<file path="config.mk">
export PLATFORM = asap7
export DESIGN_NAME = apb_master
export DESIGN_NICKNAME = d
export VERILOG_FILES = /design/src/rtl/apb_master.sv
export SDC_FILE = /design/constraint.sdc
export NUM_CORES = 1
export LEC_CHECK = 0
export BUFFER_PORTS_ARGS = -buffer_cell BUFx4_ASAP7_75t_R
export CORE_ASPECT_RATIO = 0.6
export CORE_MARGIN = 1
export CORE_UTILIZATION = 50
export CORNER = BC
export DETAILED_ROUTE_END_ITERATION = 7
export GPL_ROUTABILITY_DRIVEN = 0
export PLACE_DENSITY_LB_ADDON = 0.05
export SETUP_SLACK_MARGIN = 15.0
export SYNTH_ARGS = -nofsm -noshare
export SYNTH_HDL_FRONTEND = slang
export SYNTH_SLANG_ARGS = --single-unit
</file>
<file path="constraint.sdc">
# times in ps, capacitances in fF
create_clock -name pclk -period 200 [get_ports pclk]
set_input_delay 40 -clock pclk [delete_from_list [all_inputs] [get_ports pclk]]
set_output_delay 40 -clock pclk [all_outputs]
set_load 2 [all_outputs]
</file>
<file path="src/rtl/apb_master.sv">
// APB master bridge: accepts one request at a time from a simple valid/ready
// front end and runs it as an APB SETUP/ACCESS transfer. Returns a one-cycle
// response pulse carrying read data and an error flag. A slave that holds
// pready low too long is abandoned with an error response.
module apb_master #(
  parameter int AW      = 32,
  parameter int DW      = 32,
  parameter int TIMEOUT = 16
) (
  input  logic          pclk,
  input  logic          presetn,
  input  logic          req_valid,
  output logic          req_ready,
  input  logic          req_write,
  input  logic [AW-1:0] req_addr,
  input  logic [DW-1:0] req_wdata,
  output logic          resp_valid,
  output logic [DW-1:0] resp_rdata,
  output logic          resp_err,
  output logic [AW-1:0] paddr,
  output logic [DW-1:0] pwdata,
  output logic          pwrite,
  output logic          psel,
  output logic          penable,
  input  logic [DW-1:0] prdata,
  input  logic          pready,
  input  logic          pslverr
);

  // Counter is kept at least one bit wide so TIMEOUT=0 still elaborates.
  localparam int CW = (TIMEOUT > 0) ? $clog2(TIMEOUT + 1) : 1;
  localparam bit TO_EN = (TIMEOUT > 0);
  // Abort fires on the TIMEOUT-th waiting ACCESS cycle (counter value TIMEOUT-1).
  localparam logic [CW-1:0] TO_LAST = CW'((TIMEOUT > 0) ? (TIMEOUT - 1) : 0);

  typedef enum logic [1:0] {
    IDLE   = 2'b00,
    SETUP  = 2'b01,
    ACCESS = 2'b10
  } state_t;

  state_t          state_r;
  state_t          state_nxt_s;
  logic [CW-1:0]   wait_cnt_r;
  logic [CW-1:0]   wait_cnt_nxt_s;
  logic            psel_nxt_s;
  logic            penable_nxt_s;
  logic            resp_valid_nxt_s;
  logic [DW-1:0]   resp_rdata_nxt_s;
  logic            resp_err_nxt_s;
  logic            load_req_s;
  logic            timeout_hit_s;

  assign req_ready     = (state_r == IDLE);
  assign timeout_hit_s = TO_EN && (wait_cnt_r == TO_LAST);

  // Next-state and next-output decode; APB strobes and response are registered.
  always_comb begin
    state_nxt_s      = state_r;
    wait_cnt_nxt_s   = wait_cnt_r;
    psel_nxt_s       = 1'b0;
    penable_nxt_s    = 1'b0;
    resp_valid_nxt_s = 1'b0;
    resp_rdata_nxt_s = '0;
    resp_err_nxt_s   = 1'b0;
    load_req_s       = 1'b0;
    case (state_r)
      IDLE: begin
        if (req_valid) begin
          state_nxt_s = SETUP;
          psel_nxt_s  = 1'b1;
          load_req_s  = 1'b1;
        end else begin
          state_nxt_s = IDLE;
        end
      end
      SETUP: begin
        state_nxt_s    = ACCESS;
        psel_nxt_s     = 1'b1;
        penable_nxt_s  = 1'b1;
        wait_cnt_nxt_s = '0;
      end
      ACCESS: begin
        if (pready) begin
          // Completion wins over a timeout firing in the same cycle.
          state_nxt_s      = IDLE;
          resp_valid_nxt_s = 1'b1;
          resp_rdata_nxt_s = pwrite ? '0 : prdata;
          resp_err_nxt_s   = pslverr;
        end else if (timeout_hit_s) begin
          state_nxt_s      = IDLE;
          resp_valid_nxt_s = 1'b1;
          resp_err_nxt_s   = 1'b1;
          wait_cnt_nxt_s   = wait_cnt_r + CW'(1);
        end else begin
          psel_nxt_s     = 1'b1;
          penable_nxt_s  = 1'b1;
          wait_cnt_nxt_s = wait_cnt_r + CW'(1);
        end
      end
      default: begin
        state_nxt_s = IDLE;
      end
    endcase
  end

  // State, APB outputs and response registers; reset drops the bus at once.
  always_ff @(posedge pclk or negedge presetn) begin
    if (!presetn) begin
      state_r    <= IDLE;
      wait_cnt_r <= '0;
      psel       <= 1'b0;
      penable    <= 1'b0;
      pwrite     <= 1'b0;
      paddr      <= '0;
      pwdata     <= '0;
      resp_valid <= 1'b0;
      resp_rdata <= '0;
      resp_err   <= 1'b0;
    end else begin
      state_r    <= state_nxt_s;
      wait_cnt_r <= wait_cnt_nxt_s;
      psel       <= psel_nxt_s;
      penable    <= penable_nxt_s;
      resp_valid <= resp_valid_nxt_s;
      resp_rdata <= resp_rdata_nxt_s;
      resp_err   <= resp_err_nxt_s;
      if (load_req_s) begin
        paddr  <= req_addr;
        pwdata <= req_wdata;
        pwrite <= req_write;
      end
    end
  end

endmodule

</file>
# Yosys cells after proc, flatten, opt, wreduce, memory -nomap -nowiden
# Index checks and enable logic that the tools add are counted.
dict set report totals {
  ff_bits 108
  input_bits 102
}
dict set report op_classes {
  addsub 1
  n_eq_ne 5
  muxes 20
  n_reduce_logical 3
}
# operator n
set ops {}
lappend ops {{32-bit two-way mux} 3}
lappend ops {{1-bit two-way mux} 10}
lappend ops {{5-bit one-hot mux with 2 select lines} 1}
lappend ops {{2-bit one-hot mux with 3 select lines} 1}
lappend ops {{5-bit by 1-bit adder with 5-bit output, second input constant} 1}
lappend ops {{5-bit by 4-bit equality test with 1-bit output, second input constant} 1}
lappend ops {{5-bit two-way mux} 1}
lappend ops {{2-bit two-way mux} 2}
lappend ops {{3-bit inequality test, second input constant} 1}
lappend ops {{1-bit one-hot mux with 3 select lines} 1}
lappend ops {{2-bit by 1-bit equality test with 1-bit output, second input constant} 1}
lappend ops {{2-bit equality test, second input constant} 1}
lappend ops {{2-bit zero test} 1}
lappend ops {{2-bit inequality test, second input constant} 1}
lappend ops {{1-bit one-hot mux with 2 select lines} 1}
lappend ops {{2-bit AND reduction} 1}
lappend ops {{2-bit nonzero test} 1}

# Logic depth before layout (Yosys ltp)
# Gate-level depths: netlist of run 1.
dict set report depth {
  ltp_word 4
  depth_mapped 7
  ltp_nobuf 4
}

# Worst setup path before layout of run 1
# Ideal clock, no wire load.
dict set report synth_timing {
  kind {reg2reg}
  startpoint {reg state_r[0]}
  endpoint {reg resp_rdata[0]}
  setup_ps 14.6
  arrival_time_ps 143.5
  setup_slack_ps 41.9
  path_stages_with_launch 5
  synth_period_minus_slack_ps 158.1
  path_cell_list {DFFASRHQNx1 -> BUFx2 -> AND4x1 -> BUFx3 -> AND2x2}
}
dict set report synth_between {
  elab_chain_cells 2
}
# item line
set synth_rtl {}
lappend synth_rtl {{start, declared} 42} ;# state_t state_r;
lappend synth_rtl {{start signal, assigned} 121} ;# state_r <= state_nxt_s;
lappend synth_rtl {{2-bit equality test} 67} ;# case (state_r)
lappend synth_rtl {{32-bit two-way mux} 67}
lappend synth_rtl {{via resp_rdata_nxt_s[0]} 49} ;# logic [DW-1:0] resp_rdata_nxt_s;
lappend synth_rtl {{end signal, assigned} 126} ;# resp_rdata <= resp_rdata_nxt_s;
lappend synth_rtl {{end, declared} 18} ;# output logic [DW-1:0] resp_rdata,
# The timed path passes the listed nets, and every way through them passes these cells.
# A chain may end at the register's enable or synchronous reset.

# Worst setup path after layout of run 1
dict set report layout_timing {
  startpoint {reg state_r[1]}
  endpoint {out req_ready}
}
dict set report layout_between {
  elab_chain_cells 1
}
# item line
set layout_rtl {}
lappend layout_rtl {{2-bit zero test} 54} ;# assign req_ready = (state_r == IDLE);
lappend layout_rtl {{end, declared} 13} ;# output logic req_ready,
# No other way between the ends.

==> results of run 1 <==
-- path summary, 6_finish.rpt --
kind / startpoint / to / slack [ps] / cells past startpoint
setup / recovery: state_r[1] / req_ready / 18 / 3
hold / removal: presetn / pwdata[12] / 3 / 2
setup reg to reg: state_r[1] / resp_rdata[16] / 24 / 5
hold reg to reg: paddr[25] / paddr[25] / 48 / 2
max in group asynchronous: presetn / resp_rdata[9] / 129 / 3
min in group pclk: prdata[24] / resp_rdata[24] / 5 / 2
-- repair_timing --
item / 4_1_cts / 5_1_grt
setup buffers: 4 / 0
resized for setup: 4 / 2
endpoints found under the hold margin: 9 / 0
setup endpoints to repair: 1 / 1
hold buffers: 1 / 0
-- power breakdown --
| group | switching, mW | internal [mW] |
|---|---|---|
| Combinational | 0.738 | 0.937 |
| Sequential | 0.101 | 1.11 |
| Clock | 0.269 | 0.170 |
| Total | 1.11 | 2.22 |
-- routing by layer --
metal,global-route usage,share of wire
M6,0,0
M5,0.0423,0.069
M7,0,0
M3,0.177,0.45
M4,0.0522,0.14
M2,0.203,0.34
-- sequential cells by signal, indices dropped and copies added, names as in the netlist --
| register | cells |
|---|---|
| resp_rdata | 32 |
| resp_err | 1 |
| resp_valid | 1 |
| paddr | 32 |
| penable | 1 |
| state_r | 2 |
| wait_cnt_r | 5 |
| pwdata | 32 |
| pwrite | 1 |
| psel | 1 |
-- layout by cell type (no fill, tap or decap) --
cell / count
INVx5: 2
BUFx12: 1
AO22x1: 3
BUFx3: 7
OA211x2: 1
OA21x2: 6
BUFx6f: 8
OR5x1: 1
AO21x1: 28
BUFx2: 3
AOI21x1: 2
AND2x2: 95
AND4x1: 4
OR3x1: 1
INVx2: 1
AND5x1: 1
BUFx4: 211
DFFASRHQNx1: 108
AO21x2: 40
OR2x2: 4
NOR2x1: 3
INVx4: 2
TIEHIx1: 108
OAI21x1: 1
AND2x4: 1
INVx1: 106
NAND3x2: 1
OR4x1: 5
-- area by class of cell --
class	instances	area [sq um]
tie cells	108	4.72
clock inverters	4	0.379
repair buffers	218	22.5
flip-flops and latches	108	40.9
well taps	64	1.87
multi-input cells	197	18.6
inverters	107	4.69
clock buffers	12	1.30
fillers	663	32.9
-- cell usage after synthesis --
| cell type | instances | share of area |
|---|---|---|
| AND2x2 | 96 | 0.13 |
| AND4x1 | 4 | 0.0062 |
| AND5x1 | 1 | 0.0018 |
| AO21x1 | 28 | 0.037 |
| AO21x2 | 40 | 0.062 |
| AO22x1 | 3 | 0.0059 |
| AOI21x1 | 2 | 0.0035 |
| BUFx2 | 12 | 0.013 |
| BUFx3 | 4 | 0.0053 |
| BUFx6f | 6 | 0.013 |
| DFFASRHQNx1 | 108 | 0.62 |
| INVx1 | 106 | 0.070 |
| INVx2 | 1 | 0.00088 |
| NAND3x2 | 1 | 0.0044 |
| NOR2x1 | 3 | 0.0040 |
| OA211x2 | 1 | 0.0018 |
| OA21x2 | 6 | 0.0092 |
| OAI21x1 | 1 | 0.0018 |
| OR2x2 | 4 | 0.0053 |
| OR3x1 | 1 | 0.0013 |
| OR4x1 | 5 | 0.0077 |
| OR5x1 | 1 | 0.0018 |
| TIEHIx1 | 1 | 0.00066 |
-- cell families after synthesis --
group,share of synthesized area
and+or+nand+nor,0.159
AOI/OAI and AO/OA,0.121
other,0.000659
DFF,0.617
buffers and inverters,0.102
==> flow_metrics.tcl, run 1 <==
set metrics [dict create \
    routed_wl_mm 1.45 \
    fin_area_sq_um 95.0 \
    holdWs_ps 3.11 \
    nets 851 \
    fmax_mhz 5510 \
    root_buffer "BUFx4" \
    fin_setup_tns_ps 0 \
    clk_pin_slew_ps 23 \
    vias_per_cell 5.88 \
    drive_above_1_share 0.508 \
    track_usage 0.0953 \
    clock_skew_ps 3.79 \
    area_growth_pct 43.2 \
    portBuffers 203 \
    critPathBufInv 2 \
    post-route-util 0.743 \
    yosysSeqAreaShare 0.617 \
    start_util 0.519 \
    die_area_sq_um 184 \
    netlist_area_sq_um 66.3 \
    worstPathArrival_ps 142 \
    drtIter0Drc 116 \
    cpMostUsedCell "BUFx6f" \
    dr.pass1.iters 4 \
    hold_violations 0 \
    finalPower_mw 3.33 \
    rows 32 \
    netlist_instances 435 \
    antenna_cells 0 \
    core-area_sq_um 128 \
    fin_ws_ps 18.4 \
    setup_viol 0 \
    final_cells 818 \
    critical-path-slowest-cell "DFFASRHQNx1" \
    grt_first_pass_wirelength_mm 2.25 \
    worstPathCellList "BUFx6f, AND2x4, BUFx6f" \
    min_path_type "primary input to asynchronous set/reset pin" \
    grt_pass1_vias 4521 \
    clock_path_buffers 2 \
    cts_tree "built" \
    die_w_microns 16.9 \
    routed-wl-m4_microns 201 \
    wl_m3_microns 658 \
    route.detailed.drc 0 \
    overflow 0 \
    clock_latency_ps 50 \
    crit_family "flip-flops" \
    synth_cell_types 23 \
    ant_nets 0 \
    pin_count 204 \
    p_per_area_mw_per_mm2 35000 \
    postPlaceCellArea_sq_um 92.7 \
    slowest_delay_ps 49 \
    fin_crit_sh 0.908 \
    cts-buffers-inserted 9 \
    worstMarginPinSlew_ps 74.3 \
    ys_warn_count 1 \
    wl_per_cell_microns 1.77 \
    irDropWorstVdd_mv 10.2 \
    rsz0062_at_grt "false" \
    avgSynthCellArea_sq_um 0.152 \
    dp_slack_ps 32.3 \
    path_max_fanout 2 \
    ys_ff_latch 108 \
    end_kind "output port" \
    die_y_microns 10.9 \
    drv_cap 0 \
    path_class "flop to output port" \
    p_leak_nw 47.6 \
    hpwl_mm 1.13 \
    vias 4811 \
    htreeDepth 3 \
    wl_m2_microns 487 \
    slew_headroom 0.768 \
    cp-start-kind "flop" \
    place_inst 797 \
    status "finished clean" \
    crit_required_ps 160 \
    period_minus_slack_ps 182 \
    clock-sinks 108 \
    grt_max_degree 45 \
    maxSlewViolCount 0 \
]
No activity file was read; power rests on OpenSTA's default activity.
==> run 2, diff against run 1 <==
--- a/config.mk
+++ b/config.mk
@@ -10,6 +10,7 @@
 export CORE_MARGIN = 1
 export CORE_UTILIZATION = 50
 export CORNER = BC
+export CTS_BUF_LIST = BUFx4_ASAP7_75t_R BUFx8_ASAP7_75t_R BUFx16f_ASAP7_75t_R
 export DETAILED_ROUTE_END_ITERATION = 7
 export GPL_ROUTABILITY_DRIVEN = 0
 export PLACE_DENSITY_LB_ADDON = 0.05
==> flow_metrics.tcl, run 2 (synthesized netlist as in run 1, its figures left out) <==
set metrics [dict create \
    route.detailed.drc 0 \
    wl_per_cell_microns 1.76 \
    htreeDepth 3 \
    vias_per_cell 5.86 \
    p_per_area_mw_per_mm2 34800 \
    cts_tree "built" \
    min_path_type "primary input to asynchronous set/reset pin" \
    overflow 0 \
    r2r-start "state_r[1]" \
    pin_count 204 \
    clock_path_buffers 2 \
    die_area_sq_um 184 \
    end_kind "output port" \
    grt_max_degree 45 \
    critical-path-slowest-cell "DFFASRHQNx1" \
    fin_crit_sh 0.903 \
    ant_nets 0 \
    clock_skew_ps 3.38 \
    grt_pass1_vias 4512 \
    path_max_fanout 2 \
    area_growth_pct 43.0 \
    die_w_microns 16.9 \
    grt_first_pass_wirelength_mm 2.24 \
    path_class "flop to output port" \
    drtIter0Drc 88 \
    cp-start-kind "flop" \
    critPathBufInv 2 \
    holdWs_ps 4.06 \
    irDropWorstVdd_mv 10.2 \
    worstPathCellList "BUFx6f, AND2x4, BUFx6f" \
    antenna_cells 0 \
    track_usage 0.0948 \
    finalPower_mw 3.30 \
    cts-buffers-inserted 9 \
    hold_violations 0 \
    fmax_mhz 5540 \
    fin_setup_tns_ps 0 \
    place_inst 797 \
    slowest_delay_ps 49 \
    status "finished clean" \
    clock_latency_ps 49 \
    start_util 0.519 \
    period_minus_slack_ps 181 \
    final_cells 818 \
    p_leak_nw 47.5 \
    core-area_sq_um 128 \
    r2r_end "resp_rdata[16]" \
    portBuffers 203 \
    worstMarginPinSlew_ps 74.2 \
    clk_pin_slew_ps 22 \
    crit_required_ps 160 \
    clock-sinks 108 \
    die_y_microns 10.9 \
    drv_cap 0 \
    crit_family "flip-flops" \
    final_common_cell "BUFx4" \
    cpMostUsedCell "BUFx6f" \
    top_regs "paddr: 32 flops, pwdata: 32 flops, resp_rdata: 32 flops" \
    slew_headroom 0.768 \
    final_cell_mix "BUFx4, DFFASRHQNx1, TIEHIx1" \
    drive_above_1_share 0.508 \
    maxSlewViolCount 0 \
    vias 4793 \
    post-route-util 0.742 \
    rsz0062_at_grt "false" \
    hpwl_mm 1.13 \
    nets 851 \
    worstPathArrival_ps 141 \
    rrSetupSlack_ps 25 \
    reg2regPathDepth 5 \
    routed_wl_mm 1.44 \
    setup_viol 0 \
    dr.pass1.iters 4 \
    root_buffer "BUFx4" \
    rows 32 \
]
[run 2: cell types whose count changed in the layout (fill, tap and decap cells not counted)]
cell	previous run	this run
INVx2	1	2
BUFx4	211	213
BUFx12	1	0
BUFx2	3	1
[run 2: timing repair]
action,CTS,global route
setup endpoints to repair,1,1
setup buffers,4,0
gates resized for setup,4,2
hold endpoints to repair,9,0
hold buffers,1,0
[run 2: worst max path at each step]
stage / slack, ps / start / depth (start not counted) / endpoint
floorplan: 42 / state_r[0] / 4 / resp_rdata[0]
global placement: 38 / state_r[1] / 4 / resp_rdata[8]
detailed placement: 32 / state_r[1] / 4 / resp_rdata[13]
CTS: 17 / state_r[1] / 3 / req_ready
global route: 15 / state_r[1] / 3 / req_ready
finish: 19 / state_r[1] / 3 / req_ready
[run 2: area by class of cell]
class | count | area, sq um
flip-flops and latches | 108 | 40.9
repair buffers | 218 | 22.5
clock buffers | 11 | 1.12
fillers | 662 | 33.0
clock inverters | 5 | 0.437
tie cells | 108 | 4.72
well taps | 64 | 1.87
inverters | 107 | 4.69
multi-input cells | 197 | 18.6
[run 2: through the flow]
| step | instance area [sq um] | setup slack [ps] |
|---|---|---|
| after floorplan | 71.0 | 41.9 |
| after global routing | 94.9 | 15.2 |
| after detailed placement | 92.7 | 32.3 |
| after CTS | 94.8 | 16.5 |
| final | 94.9 | 19.4 |
| after global placement | 92.7 | 38.0 |
[run 2: worst reg2reg max path, delay by kind of cell, from the launching register on]
| family | cells | stage delay (ps) |
|---|---|---|
| buffers and inverters | 3 | 59 |
| flip-flops | 1 | 49 |
| AND/OR/NAND/NOR | 2 | 55 |
[run 2: layer usage]
| metal | vias up | GRT usage | wire, microns |
|---|---|---|---|
| M7 | - | 0 | 0 |
| M6 | 0 | 0 | 0 |
| M5 | 0 | 0.0416 | 102 |
| M2 | 2476 | 0.203 | 481 |
| M3 | 379 | 0.176 | 652 |
| M1 | 1808 | - | - |
| M4 | 130 | 0.0522 | 203 |
[run 2: where the power goes]
part           internal [mW]  switching [mW]  total (mW)
combinational          0.937           0.735        1.67
clock                  0.148           0.268       0.416
sequential              1.11           0.101        1.21
